`src/rtl/lfsr_pkg.sv`:
```
`default_nettype none
// ============================================================================
// Module      : lfsr_pkg
// Description : Shared types and helpers for the LFSR arbiter slice. Holds the
//               arbiter state encoding, the LFSR width and tap mask, and the
//               single-step LFSR function used by the design and its model.
// Revision    : 1.0 - initial release
// ============================================================================
package lfsr_pkg;

    localparam int         LFSR_W   = 8;
    // Taps at bits 7,5,4,3: feedback = q[7]^q[5]^q[4]^q[3]
    localparam logic [7:0] TAP_MASK = 8'b1011_1000;

    typedef enum logic [0:0] {
        IDLE = 1'b0,
        MIX  = 1'b1
    } state_t;

    // One Fibonacci step: shift left, feedback parity enters at bit 0.
    function automatic logic [LFSR_W-1:0] lfsr_step(input logic [LFSR_W-1:0] q);
        return {q[LFSR_W-2:0], ^(q & TAP_MASK)};
    endfunction

endpackage
`default_nettype wire

```
`src/rtl/lfsr_core.sv`:
```
`default_nettype none
// ============================================================================
// Module      : lfsr_core
// Description : 8-bit LFSR register. Synchronous active-low reset to SEED,
//               a parallel load and a single-step enable; load wins over step.
// Ports       : clk_i      - clock
//               rst_ni     - synchronous active-low reset
//               load_i     - load load_val_i this edge
//               load_val_i - value to load (caller guarantees non-zero)
//               step_i     - advance one LFSR step this edge
//               q_o        - current LFSR state
// Revision    : 1.0 - initial release
// ============================================================================
module lfsr_core
    import lfsr_pkg::*;
#(
    parameter logic [LFSR_W-1:0] SEED = 8'b1010_1010
) (
    input  logic              clk_i,
    input  logic              rst_ni,
    input  logic              load_i,
    input  logic [LFSR_W-1:0] load_val_i,
    input  logic              step_i,
    output logic [LFSR_W-1:0] q_o
);

    logic [LFSR_W-1:0] r_q;

    always_ff @(posedge clk_i) begin
        if (!rst_ni) begin
            r_q <= SEED;
        end else if (load_i) begin
            r_q <= load_val_i;
        end else if (step_i) begin
            r_q <= lfsr_step(r_q);
        end
    end

    assign q_o = r_q;

endmodule
`default_nettype wire

```
`src/rtl/lfsr_arbiter.sv`:
```
`default_nettype none
// ============================================================================
// Module      : lfsr_arbiter
// Description : Round-robin arbiter handing out one LFSR byte per grant. After
//               each grant the LFSR is stepped DRAW_STEPS times in total
//               before another grant can issue, so consumers never share bits.
// Ports       : clk_i    - clock
//               rst_ni   - synchronous active-low reset
//               req_i    - per-requester level request
//               gnt_o    - registered one-hot grant pulse
//               rand_o   - random byte, valid with gnt_o, holds otherwise
//               reseed_i - load seed_i into the LFSR (zero maps to SEED)
//               seed_i   - reseed value
//               busy_o   - high while the post-grant mixing is in progress
// Revision    : 1.0 - initial release
// ============================================================================
module lfsr_arbiter
    import lfsr_pkg::*;
#(
    parameter int                NUM_REQ    = 4,
    parameter logic [LFSR_W-1:0] SEED       = 8'b1010_1010,
    parameter int                DRAW_STEPS = 8
) (
    input  logic               clk_i,
    input  logic               rst_ni,
    input  logic [NUM_REQ-1:0] req_i,
    output logic [NUM_REQ-1:0] gnt_o,
    output logic [LFSR_W-1:0]  rand_o,
    input  logic               reseed_i,
    input  logic [LFSR_W-1:0]  seed_i,
    output logic               busy_o
);

    localparam int PTR_W = $clog2(NUM_REQ);
    localparam int CNT_W = $clog2(DRAW_STEPS + 1);

    state_t             r_state;
    logic [CNT_W-1:0]   r_cnt;
    logic [PTR_W-1:0]   r_ptr;
    logic [NUM_REQ-1:0] r_gnt;
    logic [LFSR_W-1:0]  r_rand;

    state_t             w_state_next;
    logic [CNT_W-1:0]   w_cnt_next;
    logic [PTR_W-1:0]   w_ptr_next;
    logic [NUM_REQ-1:0] w_gnt_next;
    logic [LFSR_W-1:0]  w_rand_next;

    logic               w_found;
    logic [PTR_W-1:0]   w_winner;
    int                 w_idx;

    logic               w_lfsr_load;
    logic               w_lfsr_step;
    logic [LFSR_W-1:0]  w_lfsr_q;
    logic [LFSR_W-1:0]  w_load_val;

    // A zero seed would lock the LFSR, so it is replaced by SEED.
    assign w_load_val = (seed_i == '0) ? SEED : seed_i;

    lfsr_core #(
        .SEED       (SEED)
    ) u_lfsr_core (
        .clk_i      (clk_i),
        .rst_ni     (rst_ni),
        .load_i     (w_lfsr_load),
        .load_val_i (w_load_val),
        .step_i     (w_lfsr_step),
        .q_o        (w_lfsr_q)
    );

    // Search upward from the round-robin pointer; the index is wrapped by
    // subtraction so non-power-of-2 NUM_REQ never points past the last bit.
    always_comb begin
        w_found  = 1'b0;
        w_winner = '0;
        w_idx    = 0;
        for (int i = 0; i < NUM_REQ; i++) begin
            w_idx = int'(r_ptr) + i;
            if (w_idx >= NUM_REQ) begin
                w_idx = w_idx - NUM_REQ;
            end
            if (!w_found && req_i[PTR_W'(w_idx)]) begin
                w_found  = 1'b1;
                w_winner = PTR_W'(w_idx);
            end
        end
    end

    always_comb begin
        w_state_next = r_state;
        w_cnt_next   = r_cnt;
        w_ptr_next   = r_ptr;
        w_gnt_next   = '0;
        w_rand_next  = r_rand;
        w_lfsr_load  = 1'b0;
        w_lfsr_step  = 1'b0;

        if (reseed_i) begin
            w_lfsr_load  = 1'b1;
            w_state_next = IDLE;
            w_cnt_next   = '0;
        end else begin
            case (r_state)
                IDLE: begin
                    if (w_found) begin
                        w_gnt_next  = NUM_REQ'(1) << w_winner;
                        w_rand_next = w_lfsr_q;
                        w_lfsr_step = 1'b1;
                        w_ptr_next  = (w_winner == PTR_W'(NUM_REQ - 1)) ? '0
                                                                       : w_winner + 1'b1;
                        // The grant edge itself is the first of DRAW_STEPS steps.
                        if (DRAW_STEPS > 1) begin
                            w_state_next = MIX;
                            w_cnt_next   = CNT_W'(DRAW_STEPS - 1);
                        end
                    end
                end
                MIX: begin
                    w_lfsr_step = 1'b1;
                    w_cnt_next  = r_cnt - 1'b1;
                    if (r_cnt == CNT_W'(1)) begin
                        w_state_next = IDLE;
                    end
                end
                default: begin
                    w_state_next = IDLE;
                    w_cnt_next   = '0;
                end
            endcase
        end
    end

    always_ff @(posedge clk_i) begin
        if (!rst_ni) begin
            r_state <= IDLE;
            r_cnt   <= '0;
            r_ptr   <= '0;
            r_gnt   <= '0;
            r_rand  <= '0;
        end else begin
            r_state <= w_state_next;
            r_cnt   <= w_cnt_next;
            r_ptr   <= w_ptr_next;
            r_gnt   <= w_gnt_next;
            r_rand  <= w_rand_next;
        end
    end

    assign gnt_o  = r_gnt;
    assign rand_o = r_rand;
    assign busy_o = (r_state == MIX);

endmodule
`default_nettype wire

```
`config.mk`:
```
export PLATFORM = ihp-sg13g2
export DESIGN_NAME = lfsr_arbiter
export DESIGN_NICKNAME = d
export VERILOG_FILES = /design/src/rtl/lfsr_pkg.sv /design/src/rtl/lfsr_core.sv /design/src/rtl/lfsr_arbiter.sv
export SDC_FILE = /design/constraint.sdc
export NUM_CORES = 1
export LEC_CHECK = 0
export ABC_AREA = 1
export BUFFER_PORTS_ARGS = -buffer_cell sg13g2_buf_4
export CAP_MARGIN = 5
export CORE_MARGIN = 20
export CORE_UTILIZATION = 56
export DETAILED_ROUTE_END_ITERATION = 16
export PLACE_DENSITY_LB_ADDON = 0.1
export SLEW_MARGIN = 20
export SYNTH_ARGS = -nofsm -noshare
export SYNTH_HDL_FRONTEND = slang
export SYNTH_HIERARCHICAL = 1
export SYNTH_SLANG_ARGS = --single-unit
export TNS_END_PERCENT = 50
```
`constraint.sdc`:
```
create_clock -name clk_i -period 1.6 [get_ports clk_i]
set_clock_uncertainty 0.2 [all_clocks]
set_input_delay 0.08 -clock clk_i [delete_from_list [all_inputs] [get_ports clk_i]]
set_output_delay 0.08 -clock clk_i [all_outputs]
set_load 0.005 [all_outputs]
```
==> summary.md, run 1 <==
| Metric | Value |
|---|---|
| Routability Congestion | just over 0.5 |
| First-pass GRT wire length | 8.409 mm |
| Die width | 111.0 um |
| Tot GR Track Use | under 10% |
| N_diodes | 0 |
| HP Class | reg2reg |
| Detail Route Antenna Nets | 0 |
| Die area | 12,320 um2 |
| Final worst path period share | 93.00% |
| Core ar. | 4801 um2 |
| Net Sw Power | 478.7 uW |
| DR top layer | Metal4 |
| Htree depth | 2 |
| Io pins | 28 |
| Fraction of layout cells with a size suffix above 1 | between 20% and 30% |
| Max-Cap Viols | 0 |
| Clock-pin slew on the worst setup and hold paths | 0.05 ns |
| Final hold vios | 0 |
| Seq pwr share | 57.9% |
| Design Area, Final | roughly 3600 um2 |
| PortBufs | 27 |
| Max VDD drop | 0.005142 V |
| WL/cell | 18.92 um |
| FF-to-FF Start | r_ptr[0] |
| Routed wire length | 5.032 mm |
| Total Power | 1.827 mW |
| DR vias/cell | 5.301 |
| Fin nets | 282 |
| Post-DP HPWL | 4.014 mm |
| Final setup viols | 0 |
| Initial antenna violation count | 0 |
| RSZ-0062 raised after global routing | no |
| Power Dens Cells | 505.2 nW/um2 |
| Hold path startpoint | r_cnt[3] |
| CP startpoint | r_ptr[0] |
| CP arrival | 1.35 ns |
| CTS tree | done |
| Synth area leader | dfrbpq_1 |
| Worst setup SP type | register |
| Metal3 wire len | 2.111 mm |
| Top-area cell type share of the netlist area | 46.85% |
| Placed cell area | 3342 um2 |
| Worst skew pair latency | roughly 0.19 ns |
| Max FO, Critical Path | 8 |
| Max-fanout violation count | 0 |
| Clock sink total | 27 |
| Outcome | completed |
| Slew Limit Fails | 0 |
| CTS Buf Count | 5 |
| Die height | ~110 um |
| Critical path type | reg2reg |
| Metal4 WL | 185 um |
| Distinct cell type count after synthesis | 27 |
| DR pass1 iterations | 4 |
| Synth Area per Inst | around 15 um2 |
| Fmax achieved | just under 0.7 GHz |
| Tapcells | 0 |
| Final min period | between 1 and 1.5 ns |
| P_int | 1.348 mW |
| Post-Syn Area | between 2000 and 3000 um2 |
| Largest net degree at the start of global routing | 9 |
| Vias in the first global route | 1,454 |
| Static Leakage | 98.51 nW |
| Worst slew margin | 92.40% |
| CTS Buffer Depth | 2 |
| CTS Root Cell | buf_4 |
| Total negative setup slack | 0 ns |
| Initial Utilization | 58.81% |
| WP data required | 1.46 ns |
| Sequential share of the synthesized area | a little under half |
| Net Sw Frac | a little over a quarter |
| YS warnings | 4 |
| Slew @ Worst Pin | ~0.19 ns |
| Logic pwr share | 28.2% |
| DR DRC count | 0 |
| Metal2 wire length | between 2 and 3 mm |
| Cells after synthesis | 192 |
| Clk pwr share | roughly 14% |
| Crit. End Element | register |
| Layout Area Growth over Synthesis | 28.08% |
| Largest cells by area after synthesis | dfrbpq_1, nand2_1, inv_1, a21oi_1, nand2_2 |
| GR Overflow Total | 0 |
| Via Count | about 1,400 |
| # rows | 18 |
| Yosys reg bits | 27 |
| Iter 0 DRT Violations | 93 |
## state kept, by name, summed over array words and instances, names as in the netlist
register,cells
r_cnt,4
gnt_o,4
rand_o,8
busy_o,1
r_ptr,2
u_lfsr_core/q_o,8
## path summary, 6_finish.rpt
| path | end | slack [ns] | cells after the start |
|---|---|---|---|
| max | rand_o[2] | 0.11 | 10 |
| min | r_cnt[3] | 0.11 | 1 |
| max reg2reg | rand_o[2] | 0.11 | 10 |
| min reg2reg | r_cnt[3] | 0.11 | 1 |
## worst max-delay path, cell delays in order (launching register included)
cell and delay, ns:
dfrbpq_1 0.22, buf_4 0.14, nor2_2 0.05, a21oi_2 0.08, nor2_2 0.06, nand2_2 0.05, nand3_1 0.17, inv_2 0.06
buf_1 0.16, nand2_1 0.10, o21ai_1 0.06
## power by group through the flow
stage / clock (mW) / combinational (mW) / sequential (mW)
final: 0.252 / 0.516 / 1.06
after global routing: 0.282 / 0.571 / 1.06
after CTS: 0.262 / 0.501 / 1.06
after detailed placement: 0 / 0.481 / 1.07
after global placement: 0 / 0.460 / 1.07
after floorplan: 0 / 0.370 / 1.06
## cell type report
class                      instances  area, um2
fill                             211       1185
sequential                        27       1323
inverter                          27      150.6
clock inverter                     1      5.443
clock buffer                       5      72.58
timing repair buffer              45      620.5
tie                               27      196.0
multi-input combinational        134       1248
## kinds of logic (layout without fill, tap and decap cells)
family / count (synthesis) / count (layout) / share of synthesized area, %
AOI/OAI and AO/OA: 33 / 33 / 11.30
xor gates and xnor gates: 6 / 6 / 3.085
buffers and inverters: 29 / 78 / 8.548
DFF: 27 / 27 / 46.85
other: 2 / 27 / 0.5142
and+or+nand+nor: 95 / 95 / 29.69
## cells in the mapped netlist, drive strengths merged
library cell / count
nand3: 8
dfrbpq: 27
a21o: 1
nand4: 1
inv: 27
nor2b: 1
buf: 2
nand2b: 6
and2: 3
a22oi: 6
nor4: 4
xnor2: 3
a21oi: 14
nor2: 13
nand2: 52
tiehi: 2
nand3b: 1
xor2: 3
o21ai: 12
and3: 1
nor3: 5
## cell usage in the layout, fill, tap and decap left out
cell           count
tiehi             27
and2_1             3
inv_1             26
nor2_1             7
buf_4             33
dfrbpq_1          27
a21oi_2            1
and3_1             1
nor3_2             2
nand4_1            1
nor2_2             6
nor2b_2            1
nor3_1             3
a21o_1             1
nor4_1             4
buf_1              7
nand2b_1           5
a21oi_1           13
inv_2              2
nand3b_1           1
o21ai_1           12
a22oi_1            6
xnor2_1            3
nand2_1           42
nand2_2           10
nand2b_2           1
xor2_1             3
dlygate4sd3_1     10
nand3_1            8
## routing by layer
layer   vias up  global-route usage [%]
Metal3       38                   8.586
Metal4        0                       0
Metal1      762                       -
Metal2      610                   16.63
Metal5        -                       0
## stage by stage
step	std cells	setup WS (ns)	hold slack, ns	util, %
floorplan	217	0.2836	0.01717	-
global placement	247	0.09145	0.07730	69.61
detailed placement	247	0.03748	0.09454	69.61
CTS	263	0.02130	0.1095	74.64
global route	266	0.007766	0.1261	75.32
finish	266	0.1121	0.1061	75.32
## repair_timing
action                     4_1_cts  5_1_grt
hold buffers                    10        0
setup buffers                    0        3
gates resized for setup          0        3
setup endpoints to repair        0       22
hold endpoints to repair        13        0
Note: power is estimated with default switching activity, not from simulation.
==> run 2, diff against run 1 <==
- CORE_MARGIN: 20 -> default
- clock period: 1.6 -> 1.4 ns (I/O delays scaled with it)
==> run 2 against run 1 <==
Critical path type unchanged. Maximum frequency increased by 5.9%. Critical endpoint is now u_lfsr_core/q_o[7]. Die area shrank 8.8%. Setup slack lost 0.12 ns. Largest power group unchanged. Core utilization rose by 2.2 points. Clock-buffer cell count unchanged. First-iteration DRC count decreased by 43%. The flow now finishes with violations (negative setup slack). Worst hold slack worse by 0.0045 ns. Cell count rose by 2.3%.
==> summary.md, run 2 (synthesized netlist as in run 1, its figures left out) <==
| Metric | Value |
|---|---|
| Worst skew pair latency | 0.20 ns |
| Via Count | 1,435 |
| Routed wire length | between 4 and 5 mm |
| Tot GR Track Use | around 6.3% |
| DR pass1 iterations | 4 |
| Cell family with most CP delay | simple AND/OR/NAND/NOR gates |
| DR vias/cell | 5.276 |
| Largest net degree at the start of global routing | 9 |
| Final worst path period share | 100.4% |
| GR Overflow Total | 0 |
| Worst slew margin | a little over 90% |
| Worst R2R Setup Slack | -0.005 ns |
| CTS Buf Count | 5 |
| Initial Utilization | between 50% and 60% |
| WL/cell | 18.24 um |
| Final setup viols | 1 |
| Die height | 106.0 um |
| Post-DP HPWL | roughly 3.7 mm |
| # rows | 18 |
| Max FO, Critical Path | 8 |
| Crit. End Element | register |
| Fmax achieved | 0.7117 GHz |
| Die area | 11,240 um2 |
| CP cell instances | buf_1 -> nand2_2 -> nand2_2 -> nor2_2 -> nand2_2 -> nor2_2 -> nor2_2 -> nor2_2 -> buf_1 -> nand2_1 -> nand3_1 |
| CTS tree | done |
| Slew Limit Fails | 0 |
| Crit path largest cell delay | about 0.23 ns |
| Leading cell type in the layout, fill and taps excluded | nand2_1 |
| Htree depth | 2 |
| Min setup slack post-route | -0.005126 ns |
| CTS Buffer Depth | 2 |
| Clock-pin slew on the worst setup and hold paths | approximately 0.050 ns |
| Slew @ Worst Pin | 0.1933 ns |
| Critical path type | reg2reg |
| CTS Root Cell | buf_4 |
| Power Dens Cells | 570.4 nW/um2 |
| Io pins | 28 |
| WP data required | 1.28 ns |
| Commonest cells after routing, fill and taps aside | nand2_1, buf_4, tiehi |
| Metal3 global-route usage | under 10% |
| PortBufs | 27 |
| CP arrival | 1.28 ns |
| Max VDD drop | ~0.0076 V |
| Max-fanout violation count | 0 |
| Vias in the first global route | 1,380 |
| Iter 0 DRT Violations | 53 |
| Metal4 usage | 0.1315% |
| Core ar. | 4801 um2 |
| Top Usage Layer GRT | Metal2 |
| HP Class | reg2reg |
| Detail Route Antenna Nets | 0 |
| Static Leakage | around 93 nW |
| Die width | 106.0 um |
| Tapcells | 0 |
| Total Power | 2.122 mW |
| Fraction of layout cells with a size suffix above 1 | a little under a quarter |
| N_diodes | 0 |
| Initial antenna violation count | 0 |
| Fin nets | about 290 |
| Layout Area Growth over Synthesis | 31.81% |
| Metal2 usage in global routing | 16.05% |
| Buffers & Inverters on Critical Path | 2 |
| Routability Congestion | 0.4947 |
| Violated checks | negative setup slack |
| Most frequent CP cell | nor2_2 |
| Worst setup SP type | register |
| Final min period | 1.405 ns |
| Max-Cap Viols | 0 |
| First-pass GRT wire length | between 7 and 8 mm |
| Clock sink total | 27 |
| Outcome | finished with violations |
| CP max stage cell | dfrbpq_2 |
| DR DRC count | 0 |
| Final hold vios | 0 |
| RSZ-0062 raised after global routing | yes |
| Final Hold Slack | around 0.10 ns |
==> run 2: cell types whose count changed in the layout (fill, tap and decap cells not counted) <==
| cell | change |
|---|---|
| nand2_1 | -3 |
| dfrbpq_1 | -1 |
| dfrbpq_2 | +1 |
| buf_8 | +3 |
| buf_1 | +3 |
| nand2_2 | +3 |
==> run 2: worst paths after layout <==
kind | start | cells after the start | to
setup / recovery | r_ptr[0] | 11 | u_lfsr_core/q_o[7]
hold / removal | rand_o[7] | 2 | rand_o[7]
setup reg to reg | r_ptr[0] | 11 | u_lfsr_core/q_o[7]
hold reg to reg | rand_o[7] | 2 | rand_o[7]
==> run 2: repair_timing <==
action / in CTS / in global routing
setup buffers: 0 / 7
pin swaps: 0 / 12
hold buffers: 10 / 0
setup endpoints to repair: 13 / 23
gates resized for setup: 1 / 8
hold endpoints to repair: 16 / 0
==> run 2: routing by layer <==
layer	up-vias	routed length, um	share of wire, %
Metal5	-	0	0
Metal1	772	-	-
Metal3	41	2101	42
Metal4	0	163	3.3
Metal2	622	2696	54
==> run 2: where the power goes <==
part / switching, mW / internal, mW
combinational: 0.332 / 0.282
clock: 0.159 / 0.134
sequential: 0.0596 / 1.15
==> run 2: stage by stage <==
stage / setup WS (ns) / cells / TNS [ns] / util [%] / area [um2]
2_1_floorplan: 0.08358 / 217 / 0 / - / 3005
6_report: -0.005126 / 272 / -0.005126 / 77.51 / 3721
4_1_cts: 0.003748 / 265 / 0 / 75.40 / 3620
3_5_place_dp: -0.01680 / 249 / -0.02785 / 70.33 / 3377
5_1_grt: -0.09513 / 272 / -0.6144 / 77.51 / 3721
3_3_place_gp: 0.03877 / 249 / 0 / 70.33 / 3377
==> run 2: layout make-up <==
type,instances,area [um2]
Clock buffer,5,72.58
Timing Repair Buffer,51,713.1
Tie cell,27,196.0
Multi-Input combinational cell,134,1259
Clock inverter,1,5.443
Sequential cell,27,1325
Inverter,27,150.6
Fill cell,213,1080
==> run 2: worst min-delay path: stages, from the launching register on <==
cell and delay, ns:
dfrbpq_1 0.18, inv_1 0.04, o21ai_1 0.05
